`config.mk`:
```
export PLATFORM = ihp-sg13g2
export DESIGN_NAME = uart_program_loader
export DESIGN_NICKNAME = d
export VERILOG_FILES = /design/src/rtl/mini16_loader_pkg.sv /design/src/rtl/uart_rx_byte.sv /design/src/rtl/uart_program_loader.sv
export SDC_FILE = /design/constraint.sdc
export NUM_CORES = 1
export LEC_CHECK = 0
export BUFFER_PORTS_ARGS = -buffer_cell sg13g2_buf_2
export CAP_MARGIN = 40
export CORE_MARGIN = 25
export CORE_UTILIZATION = 30
export DETAILED_ROUTE_END_ITERATION = 8
export PLACE_DENSITY_LB_ADDON = 0.05
export SYNTH_ARGS = -nofsm -noshare
export SYNTH_HDL_FRONTEND = slang
export SYNTH_SLANG_ARGS = --single-unit
```
`constraint.sdc`:
```
create_clock -name clk -period 1.6 [get_ports clk]
set_input_delay 0.08 -clock clk [delete_from_list [all_inputs] [get_ports clk]]
set_output_delay 0.08 -clock clk [all_outputs]
set_load 0.01 [all_outputs]
```
`src/rtl/mini16_loader_pkg.sv`:
```
// Shared definitions for the UART program loader: FSM states, frame magic, word helpers.
// Optional build macro: LOADER_CHECKSUM_EN adds the trailing XOR checksum byte and CSUM state.
package mini16_loader_pkg;

  localparam logic [7:0] MAGIC = 8'hA5;

`ifdef LOADER_CHECKSUM_EN
  typedef enum logic [2:0] {
    StIdle, StLenLo, StLenHi, StData, StCsum, StDone, StError
  } loader_state_e;
  // State entered once the last payload word (or a zero length) has been seen
  localparam loader_state_e StPayloadEnd = StCsum;
`else
  typedef enum logic [2:0] {
    StIdle, StLenLo, StLenHi, StData, StDone, StError
  } loader_state_e;
  localparam loader_state_e StPayloadEnd = StDone;
`endif

  function automatic int unsigned bytes_per_word(input int unsigned inst_width);
    return inst_width / 8;
  endfunction

endpackage

```
`src/rtl/uart_rx_byte.sv`:
```
// 8N1 UART receiver: 2-FF synchroniser, mid-bit sampling timer and LSB-first shifter.
module uart_rx_byte #(
  parameter int unsigned UART_CLK_HZ  = 510000000,
  parameter int unsigned UART_SCLK_HZ = 115200
) (
  input  logic       clk,
  input  logic       reset,
  input  logic       uart_rxd,
  output logic [7:0] rx_data,
  output logic       rx_valid,
  output logic       rx_frame_err
);

  localparam int unsigned DIV  = UART_CLK_HZ / UART_SCLK_HZ;
  localparam int unsigned HALF = DIV / 2;

  typedef enum logic [1:0] {RxIdle, RxStart, RxData, RxStop} rx_state_e;

  rx_state_e   state_q;
  logic        rxd_meta_q, rxd_sync_q, rxd_prev_q;
  logic [31:0] cnt_q;
  logic [2:0]  bit_q;
  logic [7:0]  shift_q;
  logic        half_tick, bit_tick;

  // Bit-timer terminal counts: start-bit centre and full bit period
  always_comb begin
    half_tick = (cnt_q == 32'(HALF - 1));
    bit_tick  = (cnt_q == 32'(DIV - 1));
  end

  // Synchronise the asynchronous line; the extra stage gives falling-edge detection
  always_ff @(posedge clk) begin
    if (reset) begin
      rxd_meta_q <= 1'b1;
      rxd_sync_q <= 1'b1;
      rxd_prev_q <= 1'b1;
    end else begin
      rxd_meta_q <= uart_rxd;
      rxd_sync_q <= rxd_meta_q;
      rxd_prev_q <= rxd_sync_q;
    end
  end

  // Receive state machine: start qualification, 8 data samples, stop check
  always_ff @(posedge clk) begin
    if (reset) begin
      state_q      <= RxIdle;
      cnt_q        <= '0;
      bit_q        <= '0;
      shift_q      <= '0;
      rx_data      <= '0;
      rx_valid     <= 1'b0;
      rx_frame_err <= 1'b0;
    end else begin
      rx_valid     <= 1'b0;
      rx_frame_err <= 1'b0;
      cnt_q        <= cnt_q + 32'd1;
      unique case (state_q)
        RxIdle: begin
          cnt_q <= '0;
          if (rxd_prev_q && !rxd_sync_q) state_q <= RxStart;
        end
        RxStart: begin
          if (half_tick) begin
            cnt_q   <= '0;
            bit_q   <= '0;
            // Line back high at the centre means it was only a glitch
            state_q <= rxd_sync_q ? RxIdle : RxData;
          end
        end
        RxData: begin
          if (bit_tick) begin
            cnt_q   <= '0;
            shift_q <= {rxd_sync_q, shift_q[7:1]};
            bit_q   <= bit_q + 3'd1;
            if (bit_q == 3'd7) state_q <= RxStop;
          end
        end
        RxStop: begin
          if (bit_tick) begin
            cnt_q   <= '0;
            state_q <= RxIdle;
            if (rxd_sync_q) begin
              rx_valid <= 1'b1;
              rx_data  <= shift_q;
            end else begin
              rx_frame_err <= 1'b1;
            end
          end
        end
        default: state_q <= RxIdle;
      endcase
    end
  end

endmodule

```
`src/rtl/uart_program_loader.sv`:
```
// Boot loader: receives a framed program image over UART and writes it into instruction
// memory while holding the CPU in reset. Frame: A5, LEN_LO, LEN_HI, LEN little-endian words.
// Optional build macro: LOADER_CHECKSUM_EN appends an XOR checksum byte over length and data.
module uart_program_loader
  import mini16_loader_pkg::*;
#(
  parameter int unsigned UART_CLK_HZ    = 510000000,
  parameter int unsigned UART_SCLK_HZ   = 115200,
  parameter int unsigned ADDR_WIDTH     = 10,
  parameter int unsigned INST_WIDTH     = 32,
  parameter int unsigned TIMEOUT_CYCLES = 51000000
) (
  input  logic                  clk,
  input  logic                  reset,
  input  logic                  uart_rxd,
  output logic                  cpu_reset,
  output logic                  mem_we,
  output logic [ADDR_WIDTH-1:0] mem_addr,
  output logic [INST_WIDTH-1:0] mem_wdata,
  output logic                  loading,
  output logic                  error,
  output logic                  done
);

  localparam int unsigned BPW   = bytes_per_word(INST_WIDTH);
  localparam int unsigned IDX_W = (BPW > 1) ? $clog2(BPW) : 1;

  logic [7:0]            rx_data;
  logic                  rx_valid, rx_frame_err;
  loader_state_e         state_q;
  logic [7:0]            len_lo_q;
  logic [15:0]           words_left_q;
  logic [IDX_W-1:0]      byte_idx_q;
  logic [INST_WIDTH-1:0] word_q;
  logic [31:0]           tmo_q;
`ifdef LOADER_CHECKSUM_EN
  logic [7:0]            csum_q;
`endif

  logic                  in_frame, go_error, is_magic, last_byte;
  logic [15:0]           len_full;
  logic [INST_WIDTH+7:0] word_cat;
  logic [INST_WIDTH-1:0] word_nxt;

  uart_rx_byte #(
    .UART_CLK_HZ  (UART_CLK_HZ),
    .UART_SCLK_HZ (UART_SCLK_HZ)
  ) u_rx (
    .clk          (clk),
    .reset        (reset),
    .uart_rxd     (uart_rxd),
    .rx_data      (rx_data),
    .rx_valid     (rx_valid),
    .rx_frame_err (rx_frame_err)
  );

  // Frame-level conditions and little-endian word assembly (new byte enters at the top)
  always_comb begin
    in_frame = (state_q == StLenLo) || (state_q == StLenHi) || (state_q == StData);
`ifdef LOADER_CHECKSUM_EN
    in_frame = in_frame || (state_q == StCsum);
`endif
    go_error  = ((state_q != StIdle) && rx_frame_err) ||
                (in_frame && !rx_valid && (tmo_q == 32'(TIMEOUT_CYCLES - 1)));
    is_magic  = rx_valid && (rx_data == MAGIC) &&
                ((state_q == StIdle) || (state_q == StError));
    last_byte = (byte_idx_q == IDX_W'(BPW - 1));
    len_full  = {rx_data, len_lo_q};
    word_cat  = {rx_data, word_q};
    word_nxt  = word_cat[INST_WIDTH+7:8];
  end

  // Loader FSM with registered outputs
  always_ff @(posedge clk) begin
    if (reset) begin
      state_q      <= StIdle;
      cpu_reset    <= 1'b1;
      mem_we       <= 1'b0;
      mem_addr     <= '0;
      mem_wdata    <= '0;
      loading      <= 1'b0;
      error        <= 1'b0;
      done         <= 1'b0;
      len_lo_q     <= '0;
      words_left_q <= '0;
      byte_idx_q   <= '0;
      word_q       <= '0;
      tmo_q        <= '0;
`ifdef LOADER_CHECKSUM_EN
      csum_q       <= '0;
`endif
    end else begin
      mem_we <= 1'b0;
      done   <= 1'b0;
      // Address advances in the cycle after the write strobe, wrapping naturally
      if (mem_we) mem_addr <= mem_addr + ADDR_WIDTH'(1);
      if (!in_frame || rx_valid) tmo_q <= '0;
      else                       tmo_q <= tmo_q + 32'd1;

      if (go_error) begin
        state_q   <= StError;
        loading   <= 1'b0;
        error     <= 1'b1;
        cpu_reset <= 1'b1;
      end else if (is_magic) begin
        state_q    <= StLenLo;
        loading    <= 1'b1;
        cpu_reset  <= 1'b1;
        error      <= 1'b0;
        mem_addr   <= '0;
        byte_idx_q <= '0;
`ifdef LOADER_CHECKSUM_EN
        csum_q     <= '0;
`endif
      end else begin
        unique case (state_q)
          StIdle: cpu_reset <= 1'b0;
          StLenLo: begin
            if (rx_valid) begin
              len_lo_q <= rx_data;
              state_q  <= StLenHi;
`ifdef LOADER_CHECKSUM_EN
              csum_q   <= csum_q ^ rx_data;
`endif
            end
          end
          StLenHi: begin
            if (rx_valid) begin
              words_left_q <= len_full;
              state_q      <= (len_full == 16'd0) ? StPayloadEnd : StData;
`ifdef LOADER_CHECKSUM_EN
              csum_q       <= csum_q ^ rx_data;
`endif
            end
          end
          StData: begin
            if (rx_valid) begin
              word_q <= word_nxt;
`ifdef LOADER_CHECKSUM_EN
              csum_q <= csum_q ^ rx_data;
`endif
              if (last_byte) begin
                byte_idx_q   <= '0;
                mem_we       <= 1'b1;
                mem_wdata    <= word_nxt;
                words_left_q <= words_left_q - 16'd1;
                if (words_left_q == 16'd1) state_q <= StPayloadEnd;
              end else begin
                byte_idx_q <= byte_idx_q + IDX_W'(1);
              end
            end
          end
`ifdef LOADER_CHECKSUM_EN
          StCsum: begin
            if (rx_valid) begin
              if (rx_data == csum_q) begin
                state_q <= StDone;
              end else begin
                // Words already written stay in memory; the CPU stays held
                state_q   <= StError;
                loading   <= 1'b0;
                error     <= 1'b1;
                cpu_reset <= 1'b1;
              end
            end
          end
`endif
          StDone: begin
            done    <= 1'b1;
            loading <= 1'b0;
            state_q <= StIdle;
          end
          StError: begin
            loading   <= 1'b0;
            error     <= 1'b1;
            cpu_reset <= 1'b1;
          end
          default: state_q <= StIdle;
        endcase
      end
    end
  end

endmodule

```
==> results of run 1 <==
==> power groups by stage <==
stage / combinational, W / sequential, W / clock [W]
after floorplan: 0.0000821 / 0.00649 / 0
after global placement: 0.000109 / 0.00649 / 0
after detailed placement: 0.000108 / 0.00649 / 0
after CTS: 0.000112 / 0.00643 / 0.00463
after global routing: 0.000135 / 0.00642 / 0.00484
final: 0.000114 / 0.00643 / 0.00448
==> per-stage QoR <==
stage / total power, W / worst slack (ns) / cell area, um2 / hold slack, ns / util (%)
floorplan: 0.00657 / 0.162 / 18300 / 0.185 / -
global placement: 0.00660 / 0.0780 / 18900 / 0.251 / 34.0
detailed placement: 0.00660 / 0.0496 / 18900 / 0.252 / 34.0
CTS: 0.0112 / 0.0438 / 20400 / 0.238 / 36.8
global route: 0.0114 / 0.00917 / 20500 / 0.213 / 36.8
finish: 0.0110 / 0.158 / 20500 / 0.247 / 36.8
==> timing repair <==
action,CTS,global route
hold buffers,2,0
hold endpoints to repair,4,0
endpoints found under the setup margin,0,17
resized for setup,0,2
setup buffers,0,2
==> worst max-delay path by stage <==
stage,end
final,u_rx.shift_q[1]
after floorplan,u_rx.cnt_q[29]
after global placement,u_rx.cnt_q[28]
after global routing,u_rx.shift_q[1]
after CTS,u_rx.shift_q[7]
after detailed placement,u_rx.shift_q[2]
==> synthesized netlist by cell type, types with 7 or more instances <==
cell | number | area [um2]
sg13g2_xor2_1 | 46 | 668
sg13g2_a22oi_1 | 16 | 174
sg13g2_nand2_1 | 199 | 1440
sg13g2_and2_1 | 12 | 109
sg13g2_buf_2 | 15 | 136
sg13g2_nand3_1 | 35 | 318
sg13g2_and4_1 | 12 | 174
sg13g2_nand4_1 | 29 | 316
sg13g2_nor3_1 | 16 | 145
sg13g2_a21oi_1 | 98 | 889
sg13g2_buf_1 | 60 | 435
sg13g2_o21ai_1 | 25 | 227
sg13g2_and3_1 | 7 | 88.9
sg13g2_nand2b_1 | 22 | 200
sg13g2_a21o_1 | 9 | 114
sg13g2_or2_1 | 10 | 90.7
sg13g2_nor4_1 | 20 | 218
sg13g2_nor2b_1 | 8 | 72.6
sg13g2_nor2_1 | 112 | 813
sg13g2_inv_1 | 14 | 76.2
sg13g2_xnor2_1 | 26 | 377
sg13g2_dfrbpq_1 | 190 | 9310
==> final cells by class <==
cell class | count | area, um2
clock buffer | 49 | 1500
clock inverter | 2 | 10.9
fill | 3621 | 35100
inverter | 14 | 76.2
multi-input combinational | 724 | 6780
sequential | 190 | 9310
tie | 190 | 1380
timing repair buffer | 167 | 1410
==> worst max-delay path, stage by stage (launching register included) <==
cell and delay (ns):
sg13g2_dfrbpq_1 0.19, sg13g2_nor4_1 0.21, sg13g2_nand4_1 0.14, sg13g2_buf_2 0.12, sg13g2_nor3_2 0.14, sg13g2_buf_2 0.15, sg13g2_nand2_1 0.08, sg13g2_buf_1 0.16
sg13g2_nand2_1 0.07, sg13g2_a21oi_1 0.06
==> sequential cells by signal, summed over array words and instances, names as in the netlist, 2 cells and up <==
name          cells
u_rx.rx_data      8
mem_addr         10
u_rx.bit_q        3
len_lo_q          8
state_q           3
byte_idx_q        2
word_q           24
mem_wdata        32
words_left_q     16
u_rx.state_q      2
u_rx.shift_q      8
u_rx.cnt_q       32
tmo_q            32
==> per-layer routing <==
layer	vias to the layer above	global-route usage (%)	part of all wire, %
Metal4	0	0	0.29
Metal5	-	0	0
Metal1	3995	-	-
Metal3	24	8.22	46
Metal2	3116	11.4	54
==> logic make-up (layout without fill, tap and decap cells) <==
logic type,Yosys count,after routing
AO/OA/AOI/OAI,152,152
flip-flops,190,190
buffers and inverters,99,232
other,1,190
XOR/XNOR,72,72
AND/OR/NAND/NOR,494,494
multiplexers,6,6
==> results summary, run 1 <==
The transition time at the pin with the least slew margin came out at 0.386 ns. The endpoint required time on the critical path came out at 1.85 ns. The pin count of the biggest net entering global routing came out at 17. In the layout the commonest cells are sg13g2_nand2_1 (199), sg13g2_dfrbpq_1 (190), sg13g2_tiehi (190). Timing would allow up to 693 MHz. The starting utilization of the core area is 30.5%. The number of cells traversed by the worst register-to-register path came out at 9.

The worst setup path is of the reg2reg kind. The leakage power of the design came out at 2260 nW. The number of global-route vias before repair is 7,689. The number of vias per cell after detailed routing came out at 5.34. The floorplan core area came out at 55,600 um2. The detail route stage leaves a number of antenna-violating nets equal to 0.

The count of placed standard cells in the final layout, fillers left out came out at 1,336. The CTS buffer count is 49. The primary flip-flop cell chosen by synthesis mapping is sg13g2_dfrbpq_1.

The clock share of power came out at 40.6%. The wire length per cell is roughly 22 um. The total wire length after detailed routing came out at 29,900 um. Relative to the synthesized area, the layout overhead comes to 20.9%. For this run, design rule violations remaining after detail routing come to 0.

The clock tree root driver cell is sg13g2_buf_8. The startpoint of the most critical register-to-register path is u_rx.cnt_q[28]. The count of yosys warnings during synthesis is 1.

The clock-pin slew of the registers on the worst-case setup and hold paths is ~0.03 ns. The number of antenna violations at the first check in global routing came to 0. For the worst setup path, the data arrival time is ~1.7 ns. For the final database, setup skew stands at 0.0112 ns. The synthesized netlist devotes 6.17% of its cell area to XOR and XNOR gates. The launch point of the worst path is u_rx.cnt_q[28].

Cell internal power was estimated by the tool at 0.00942 W. The die height came out at 288 um. The clock reaches the later pin of the worst-skew pair after 0.38 ns. The total net switching power is 0.00160 W.

The number of placed instances, taps included, is 1,281. Setup violations remaining at the end of the flow were counted as 0. The endpoint of the most critical register-to-register path is u_rx.shift_q[1]. Summed over all nets, wire length on Metal3 after detailed routing comes to between 10,000 and 15,000 um. The netlist uses 35 different library cells. Row generation in the floorplan step produced 62 rows. The worst-case IR drop observed on VDD is between 10 and 15 mV. The number of register bits inferred by synthesis came out at 190. The startpoint identified for the worst hold timing path is reset. The hold path depth came out at 3.

Summing the areas of all compound-gate instances in the mapped netlist gives 8.63% of the synthesized area. The final number of hold-violating endpoints came out at 0. The diode insertion count for antenna repair came out at 0. The maximum buffer depth of the clock tree came out at 3. Setup slack on the worst reg-to-reg path comes out at 0.16 ns. The CTS H-tree depth came out at 5. The wire length of the first global-routing pass came out at around 48,000 um.

The area of the mapped netlist is ~17,000 um2. Setup repair after global routing left no endpoint under its margin. The length of routed Metal4 wiring came out at 88 um. Leaving out fill and tap cells, the most frequent cell in the layout is sg13g2_nand2_1. The minimum clock period after layout is 1.44 ns. The number of tap cells inserted came out at 0.

The iteration-0 DRC count of the detailed router came out at between 200 and 250. The multiplexer share of the synthesized area is 0.643%. Summing the areas of all and, or, nand and nor instances in the mapped netlist gives 24.5% of the synthesized area.

Summing over every cut layer, the via total after detailed routing is 7,135. The endpoint type of the worst setup path is a register. The sink of the worst hold path is state_q[0]. The max-cap violation count came out at 0.

A synthesized cell averages 16.7 um2. The synthesized instance count is 1,014. The max-fanout violation count came to 1. Combinational logic is responsible for 1.0% of the overall power. The die extent in x came out at 288 um. The checks that failed: fanout limit. The switching power share of the total came out at 14.6%.

TritonCTS built the clock tree. The count of pins on the block boundary came out at 50. The clock sink count came out at between 150 and 200. The run finished, with violations left. During placement, the flow inserted port buffers numbering 49. The max-slew violation count is 0.

The final total negative setup slack came out at 0 ns. The share of post-route cells with drive strength above 1 came out at ~9.2%. The floorplan step defined a die boundary enclosing 82,700 um2. The final period utilization came out at roughly nine tenths.

The largest fanout of any net on the critical path came out at 8. For this design the ratio of total power to cell area is about 540 nW/um2. The sequential area share after synthesis came out at a little over half. The worst max-slew margin expressed relative to the limit is between 80% and 90%. The placer's final routability congestion estimate is ~0.46.

Sequential cells account for between 50% and 60% of the total power. After synthesis, the largest family of logic cells by area is simple AND/OR/NAND/NOR gates. The global-route usage over all layers is just under 5%. The sum of routed wire segments on Metal2 is 16,100 um. The total congestion overflow after global routing is 0. The kind of launch point of the worst setup path is a register.

In this run the worst hold path is classified as in2reg. The first-pass iteration count of the detailed router is 4. The total number of nets in the final design came out at ~1.3k. Once detailed placement completed, the half-perimeter wirelength came to ~22,000 um.
Note: power is estimated with default switching activity, not from simulation.
==> run 2, diff against run 1 <==
CORE_UTILIZATION = 62   (was 30)
CTS_BUF_LIST = sg13g2_buf_4 sg13g2_buf_8   (was not set)
GPL_TIMING_DRIVEN = 0   (was not set)
==> results summary, run 2 (same netlist as run 1, synthesis figures left out) <==
The clock sink count was 190 (unchanged). Largest registers: mem_wdata: 32 flops, tmo_q: 32 flops, u_rx.cnt_q: 32 flops (unchanged). The power density over the cells was 490 nW/um2 (was 539 nW/um2). The floorplan core area came out at 26,800 um2 (was 55,600 um2). The overall via count from detail_route came out at 7,698 (was 7,135). The largest fanout of any net on the critical path came to 8 (unchanged). The die height came out at 215 um (was 288 um).

Highest-count cells in the layout ignoring fill and taps: sg13g2_nand2_1 (198), sg13g2_tiehi (190), sg13g2_dfrbpq_1 (172) (was sg13g2_nand2_1 (199), sg13g2_dfrbpq_1 (190), sg13g2_tiehi (190)). The total wire length after detailed routing came out at 30,700 um (was 29,900 um). The startpoint of the most critical register-to-register path is state_q[2] (was u_rx.cnt_q[28]). The Metal3 track demand over resource in global routing came out at 13.6% (was 8.22%).

The number of vias per cell after detailed routing is 5.61 (was 5.34). The worst hold slack is 0.0834 ns (was 0.247 ns). The global-route usage over all layers is 8.81% (was 4.84%). The area of the die came out at 46,300 um2 (was 82,700 um2). The type of the tightest min-delay check is in2reg (unchanged).

The maximum buffer depth of the clock tree came out at 3 (unchanged). The total power consumption of the routed design is 0.0101 W (was 0.0110 W). The clock tree root driver cell was sg13g2_buf_8 (unchanged). The max-slew violation count is 0 (unchanged). The hold path depth came to 3 (unchanged). The total number of nets in the final design is 1,376 (was 1,339). The worst reg-to-reg setup slack is 0.07 ns (was 0.16 ns). The number of cells traversed by the worst register-to-register path is 10 (was 9). The sink of the worst hold path is u_rx.shift_q[1] (was state_q[0]).

The remaining antenna violation count is 0 (unchanged). The CTS H-tree depth came to 5 (unchanged). The CTS tree is built (unchanged).

The worst setup slack before clock tree synthesis came out at -0.344 ns (was 0.0496 ns). Violations in the final reports: fanout limit (unchanged). The share of post-route cells with drive strength above 1 is 13.5% (was 9.21%).

The cell count after placement is 1,295 (was 1,281). The leading cell type in the layout, fill and taps excluded was sg13g2_nand2_1 (unchanged). The final worst clock skew came out at 0.00912 ns (was 0.0112 ns). The total congestion overflow after global routing came out at 0 (unchanged). The class of the most critical setup path is reg2reg (unchanged). The max-cap violation count came out at 0 (unchanged). The transition time at the pin with the least slew margin is 0.339 ns (was 0.386 ns). The sum of routed wire segments on Metal2 came to 16,600 um (was 16,100 um).

The final number of hold-violating endpoints came out at 0 (unchanged). The pin count of the biggest net entering global routing is 17 (unchanged). The largest vdd supply drop is 7.53 mV (was 10.3 mV). The minimum clock period after layout is 1.53 ns (was 1.44 ns). The length of routed Metal4 wiring is 1300 um (was 88 um). The wire length per cell came to 22.3 um (about the same). The count of pins on the block boundary was 50 (unchanged). The count of port buffers added during placement came out at 48 (was 49).

The endpoint required time on the critical path is 1.79 ns (was 1.85 ns). The endpoint of the most critical register-to-register path is mem_addr[6] (was u_rx.shift_q[1]). The kind of launch point of the worst setup path is a register (unchanged). The detailed-placement wirelength estimate is 22,500 um (was 22,300 um).

The clock-pin slew of the registers on the worst-case setup and hold paths is 0.03 ns (about the same). The highest-utilization routing layer at the global route stage is Metal2 (unchanged). The count of placed standard cells in the final layout, fillers left out came out at 1,373 (was 1,336).

The max-fanout violation count was 1 (unchanged). The source of the worst hold timing path is reset (unchanged). The setup-violating endpoint count in the final report is 0 (unchanged).

The global-route track usage on Metal4 came to 0.229% (was 0%). The number of antenna violations at the first check in global routing is 0 (unchanged). The source-to-sink clock delay at the later pin of the worst-skew pair came out at 0.31 ns (was 0.38 ns).

The final period utilization came to 95.8% (was 90.1%). The CTS buffer count is 49 (unchanged). The placer's final routability congestion estimate is 0.473 (was 0.456). The worst setup slack after layout is 0.0674 ns (was 0.158 ns).

The maximum clock frequency came out at 652 MHz (was 693 MHz). The area overhead of the layout relative to synthesis came out at 22.1% (was 20.9%). The Metal2 usage is 22.4% (was 11.4%). The wire length of the first global-routing pass is 48,500 um (was 47,700 um).

The leakage power of the design was 491 nW (was 2260 nW). The starting utilization of the core area came out at 63.3% (was 30.5%). The number of global-route vias before repair came out at 7,828 (was 7,689). The DRC violation count after routing came out at 0 (unchanged).

Status: finished, violations left (unchanged). The endpoint type of the worst setup path is a register (unchanged). The number of standard-cell rows in the floorplan is 43 (was 62). The length of routed Metal3 wiring came out at 12,800 um (was 13,600 um). The number of tap cells inserted is 0 (unchanged). The diode insertion count for antenna repair is 0 (unchanged). The iteration-0 DRC count of the detailed router came out at 455 (was 245). The worst max-slew margin expressed relative to the limit came out at 86.5% (was 84.6%). The first-pass iteration count of the detailed router was 5 (was 4). The die extent in x is 215 um (was 288 um). The final total negative setup slack is 0 ns (unchanged). The arrival time of the worst setup path was 1.72 ns (was 1.69 ns).
## run 2: what timing repair did
action	in CTS	in global routing
setup buffers	18	20
pin swaps	7	15
resized for setup	16	46
hold buffers	1	0
endpoints found under the setup margin	70	108
endpoints found under the hold margin	1	0
## run 2: final cells by class
class,count,area [um2]
inverter,14,76.2
tie,190,1380
fill,1169,6090
clock inverter,2,10.9
timing repair buffer,130,1100
buffer,74,704
clock buffer,49,1160
sequential,190,9340
multi-input combinational,724,6900
## run 2: layer usage
metal | up-vias | share of wire (%)
Metal5 | - | 0
Metal3 | 200 | 42
Metal4 | 0 | 4.2
Metal2 | 3431 | 54
Metal1 | 4067 | -
## run 2: critical path, cell delays in order, from the launching register on
cell             delay (ns)
sg13g2_dfrbpq_1        0.17
sg13g2_buf_1           0.09
sg13g2_buf_2           0.13
sg13g2_nor3_1          0.18
sg13g2_a21oi_1         0.11
sg13g2_or2_1           0.14
sg13g2_buf_2           0.11
sg13g2_o21ai_1         0.18
sg13g2_buf_2           0.13
sg13g2_buf_2           0.12
sg13g2_nor2_1          0.06
## run 2: worst max path at each step
stage	start	end	slack, ns	cells past startpoint
5_1_grt	state_q[2]	mem_addr[6]	-0.03	10
3_3_place_gp	u_rx.rx_data[3]	mem_addr[2]	-0.05	8
4_1_cts	u_rx.rx_valid	len_lo_q[5]	0.0003	9
6_report	state_q[2]	mem_addr[6]	0.07	10
3_5_place_dp	u_rx.rx_valid	mem_wdata[19]	-0.34	10
2_1_floorplan	u_rx.cnt_q[1]	u_rx.cnt_q[29]	0.16	9
## run 2: power breakdown
group | internal [W] | switching [W] | total, W
combinational | 0.0000221 | 0.000109 | 0.000131
sequential | 0.00643 | 0.00000228 | 0.00643
clock | 0.00225 | 0.00131 | 0.00356
total | 0.00870 | 0.00142 | 0.0101
## run 2: per-stage QoR
step,utilization [%],cell area (um2)
global placement,70.0,18700
global route,77.2,20700
floorplan,-,18300
finish,77.2,20700
CTS,76.3,20400
detailed placement,71.2,19100
==> run 3, diff against run 2 <==
PLACE_DENSITY = 0.95   (was not set)
PLACE_DENSITY_LB_ADDON = not set   (was 0.05)
==> results summary, run 3 (same netlist as run 1, synthesis figures left out) <==
The final period utilization came to 101% (was 95.8%). The CTS tree is built (unchanged). The maximum buffer depth of the clock tree came out at 3 (unchanged). The total wire length after detailed routing came out at 38,300 um (was 30,700 um). The cell type with the highest occurrence count on the critical path was sg13g2_buf_2 (unchanged). The remaining antenna violation count came out at 0 (unchanged). The cell count after placement came out at 1,295 (unchanged). The max-slew violation count came out at 0 (unchanged). The final worst clock skew is 0.00926 ns (was 0.00912 ns). The area of the die came out at 46,300 um2 (unchanged). The wire length per cell is 28.0 um (was 22.3 um). The class of the most critical setup path is reg2reg (unchanged). The placer's final routability congestion estimate came out at 0.490 (was 0.473). The diode insertion count for antenna repair came out at 0 (unchanged).

The number of vias per cell after detailed routing is 6.46 (was 5.61). Violations in the final reports: fanout limit, setup timing (was fanout limit). The DRC violation count after routing came out at 0 (unchanged). The worst setup slack after layout came out at -0.0127 ns (was 0.0674 ns).

The power density over the cells is 494 nW/um2 (was 490 nW/um2). Cells along the critical path: nor4_2 -> nand4_1 -> or2_1 -> buf_2 -> o21ai_1 -> buf_2 -> buf_2 -> nor2_1 (was buf_1 -> buf_2 -> nor3_1 -> a21oi_1 -> or2_1 -> buf_2 -> o21ai_1 -> buf_2 -> buf_2 -> nor2_1). The starting utilization of the core area is 63.3% (unchanged).

The count of pins on the block boundary is 50 (unchanged). The floorplan core area came out at 26,800 um2 (unchanged). The sequential cell area is 9320 um2 (was 9340 um2). The global-route usage over all layers came to 10.5% (was 8.81%).

Status: finished, violations left (unchanged). The total number of nets in the final design is 1,370 (was 1,376). The area overhead of the layout relative to synthesis is 22.0% (was 22.1%). The number of global-route vias before repair came out at 8,291 (was 7,828). The worst hold slack is 0.0539 ns (was 0.0834 ns). The clock-pin slew of the registers on the worst-case setup and hold paths came out at 0.03 ns (about the same). The largest fanout of any net on the critical path came out at 8 (unchanged). Highest-count cells in the layout ignoring fill and taps: sg13g2_nand2_1 (197), sg13g2_tiehi (190), sg13g2_dfrbpq_1 (182) (was sg13g2_nand2_1 (198), sg13g2_tiehi (190), sg13g2_dfrbpq_1 (172)). The first-pass iteration count of the detailed router is 5 (unchanged). The number of tap cells inserted is 0 (unchanged). The number of antenna violations at the first check in global routing came out at 0 (unchanged).

The max-cap violation count came out at 0 (unchanged). The transition time at the pin with the least slew margin is 0.353 ns (was 0.339 ns). The clock tree root driver cell is sg13g2_buf_8 (unchanged).

The leakage power of the design was 530 nW (was 491 nW). The startpoint of the most critical register-to-register path is u_rx.rx_data[1] (was state_q[2]). The CTS H-tree depth came out at 5 (unchanged). The count of port buffers added during placement came out at 48 (unchanged). The total power consumption of the routed design is 0.0102 W (was 0.0101 W).

The minimum clock period after layout came out at 1.61 ns (was 1.53 ns). The maximum clock frequency came out at 620 MHz (was 652 MHz). The total area of multi-input combinational cells came to 6900 um2 (about the same). The launch point of the worst path is u_rx.rx_data[1] (was state_q[2]). The die height was 215 um (unchanged). The setup-violating endpoint count in the final report is 7 (was 0). The pin count of the biggest net entering global routing was 17 (unchanged). The endpoint required time on the critical path came out at 1.78 ns (was 1.79 ns). The iteration-0 DRC count of the detailed router came to 857 (was 455).

The instance area at placement was 19,100 um2 (unchanged). The leading cell type in the layout, fill and taps excluded was sg13g2_nand2_1 (unchanged). The largest vdd supply drop is 8.31 mV (was 7.53 mV). Setup repair after global routing could not meet its margin everywhere. The source-to-sink clock delay at the later pin of the worst-skew pair is 0.31 ns (about the same). The final number of hold-violating endpoints was 0 (unchanged). The delay of the slowest cell on the worst path came out at 0.28 ns (was 0.18 ns). The area of all placed cells without fillers is 20,700 um2 (about the same). The max-fanout violation count is 1 (unchanged). The total congestion overflow after global routing is 0 (unchanged). The endpoint type of the worst setup path was a register (unchanged). The wire length of the first global-routing pass came out at 56,900 um (was 48,500 um). The worst setup slack before clock tree synthesis is -0.218 ns (was -0.344 ns). The clock sink count is 190 (unchanged).

The worst max-slew margin expressed relative to the limit is 85.9% (was 86.5%). The die extent in x came out at 215 um (unchanged). The detailed-placement wirelength estimate came out at 22,500 um (about the same). The cell with the largest stage delay on the worst path was sg13g2_dfrbpq_1 (was sg13g2_nor3_1).

The share of post-route cells with drive strength above 1 is 13.5% (about the same). The type of the tightest min-delay check is in2reg (unchanged). Largest registers: mem_wdata: 32 flops, tmo_q: 32 flops, u_rx.cnt_q: 32 flops (unchanged).

The count of placed standard cells in the final layout, fillers left out came to 1,367 (was 1,373). The arrival time of the worst setup path is 1.80 ns (was 1.72 ns). The fill cell total of the finished layout came out at 970 (was 1,169). The overall via count from detail_route came out at 8,831 (was 7,698).

The source of the worst hold timing path is reset (unchanged). The kind of launch point of the worst setup path was a register (unchanged). The number of standard-cell rows in the floorplan is 43 (unchanged). The CTS buffer count came out at 49 (unchanged).
[run 3: final timing paths]
kind	end	slack (ns)	cells after the start
min reg2reg	tmo_q[0]	0.30	1
min	mem_wdata[8]	0.05	3
max	mem_addr[4]	-0.01	8
max reg2reg	mem_addr[4]	-0.01	8
[run 3: metal layers]
layer / vias to the layer above / wire [um] / GRT usage, %
Metal1: 4057 / - / -
Metal2: 4031 / 18800 / 27.7
Metal3: 711 / 14400 / 14.2
Metal4: 32 / 5020 / 1.92
Metal5: - / 143 / 0
[run 3: worst max-delay path: cells and delay by family (launching register included)]
kind | cells | cell delay (ns)
buffers and inverters | 3 | 0.37
AOI/OAI and AO/OA | 1 | 0.19
DFF | 1 | 0.28
and+or+nand+nor | 4 | 0.64
[run 3: area by class of cell]
type / instances / area share [%]
inverters: 14 / 0.369
clock buffers: 49 / 5.59
clock inverters: 2 / 0.0527
tie cells: 190 / 6.67
flip-flops and latches: 190 / 45.1
plain buffers: 75 / 3.55
multi-input cells: 724 / 33.4
repair buffers: 123 / 5.26
[run 3: power by group]
part,internal (W),switching (W)
sequential,0.00643,0.00000280
clock,0.00225,0.00139
combinational,0.0000213,0.000120
[run 3: what timing repair did]
| item | in CTS | in global routing |
|---|---|---|
| gates resized for setup | 20 | 46 |
| hold buffers | 1 | 0 |
| hold endpoints to repair | 1 | 0 |
| pin swaps | 10 | 12 |
| endpoints found under the setup margin | 79 | 113 |
| cloned | 0 | 0 |
| setup buffers | 22 | 8 |
[run 3: stage by stage]
step,util (%),setup TNS [ns]
6_report,77.2,-0.0402
5_1_grt,77.2,-1.34
3_3_place_gp,70.0,0
4_1_cts,76.5,-0.00355
2_1_floorplan,-,0
3_5_place_dp,71.2,-7.58
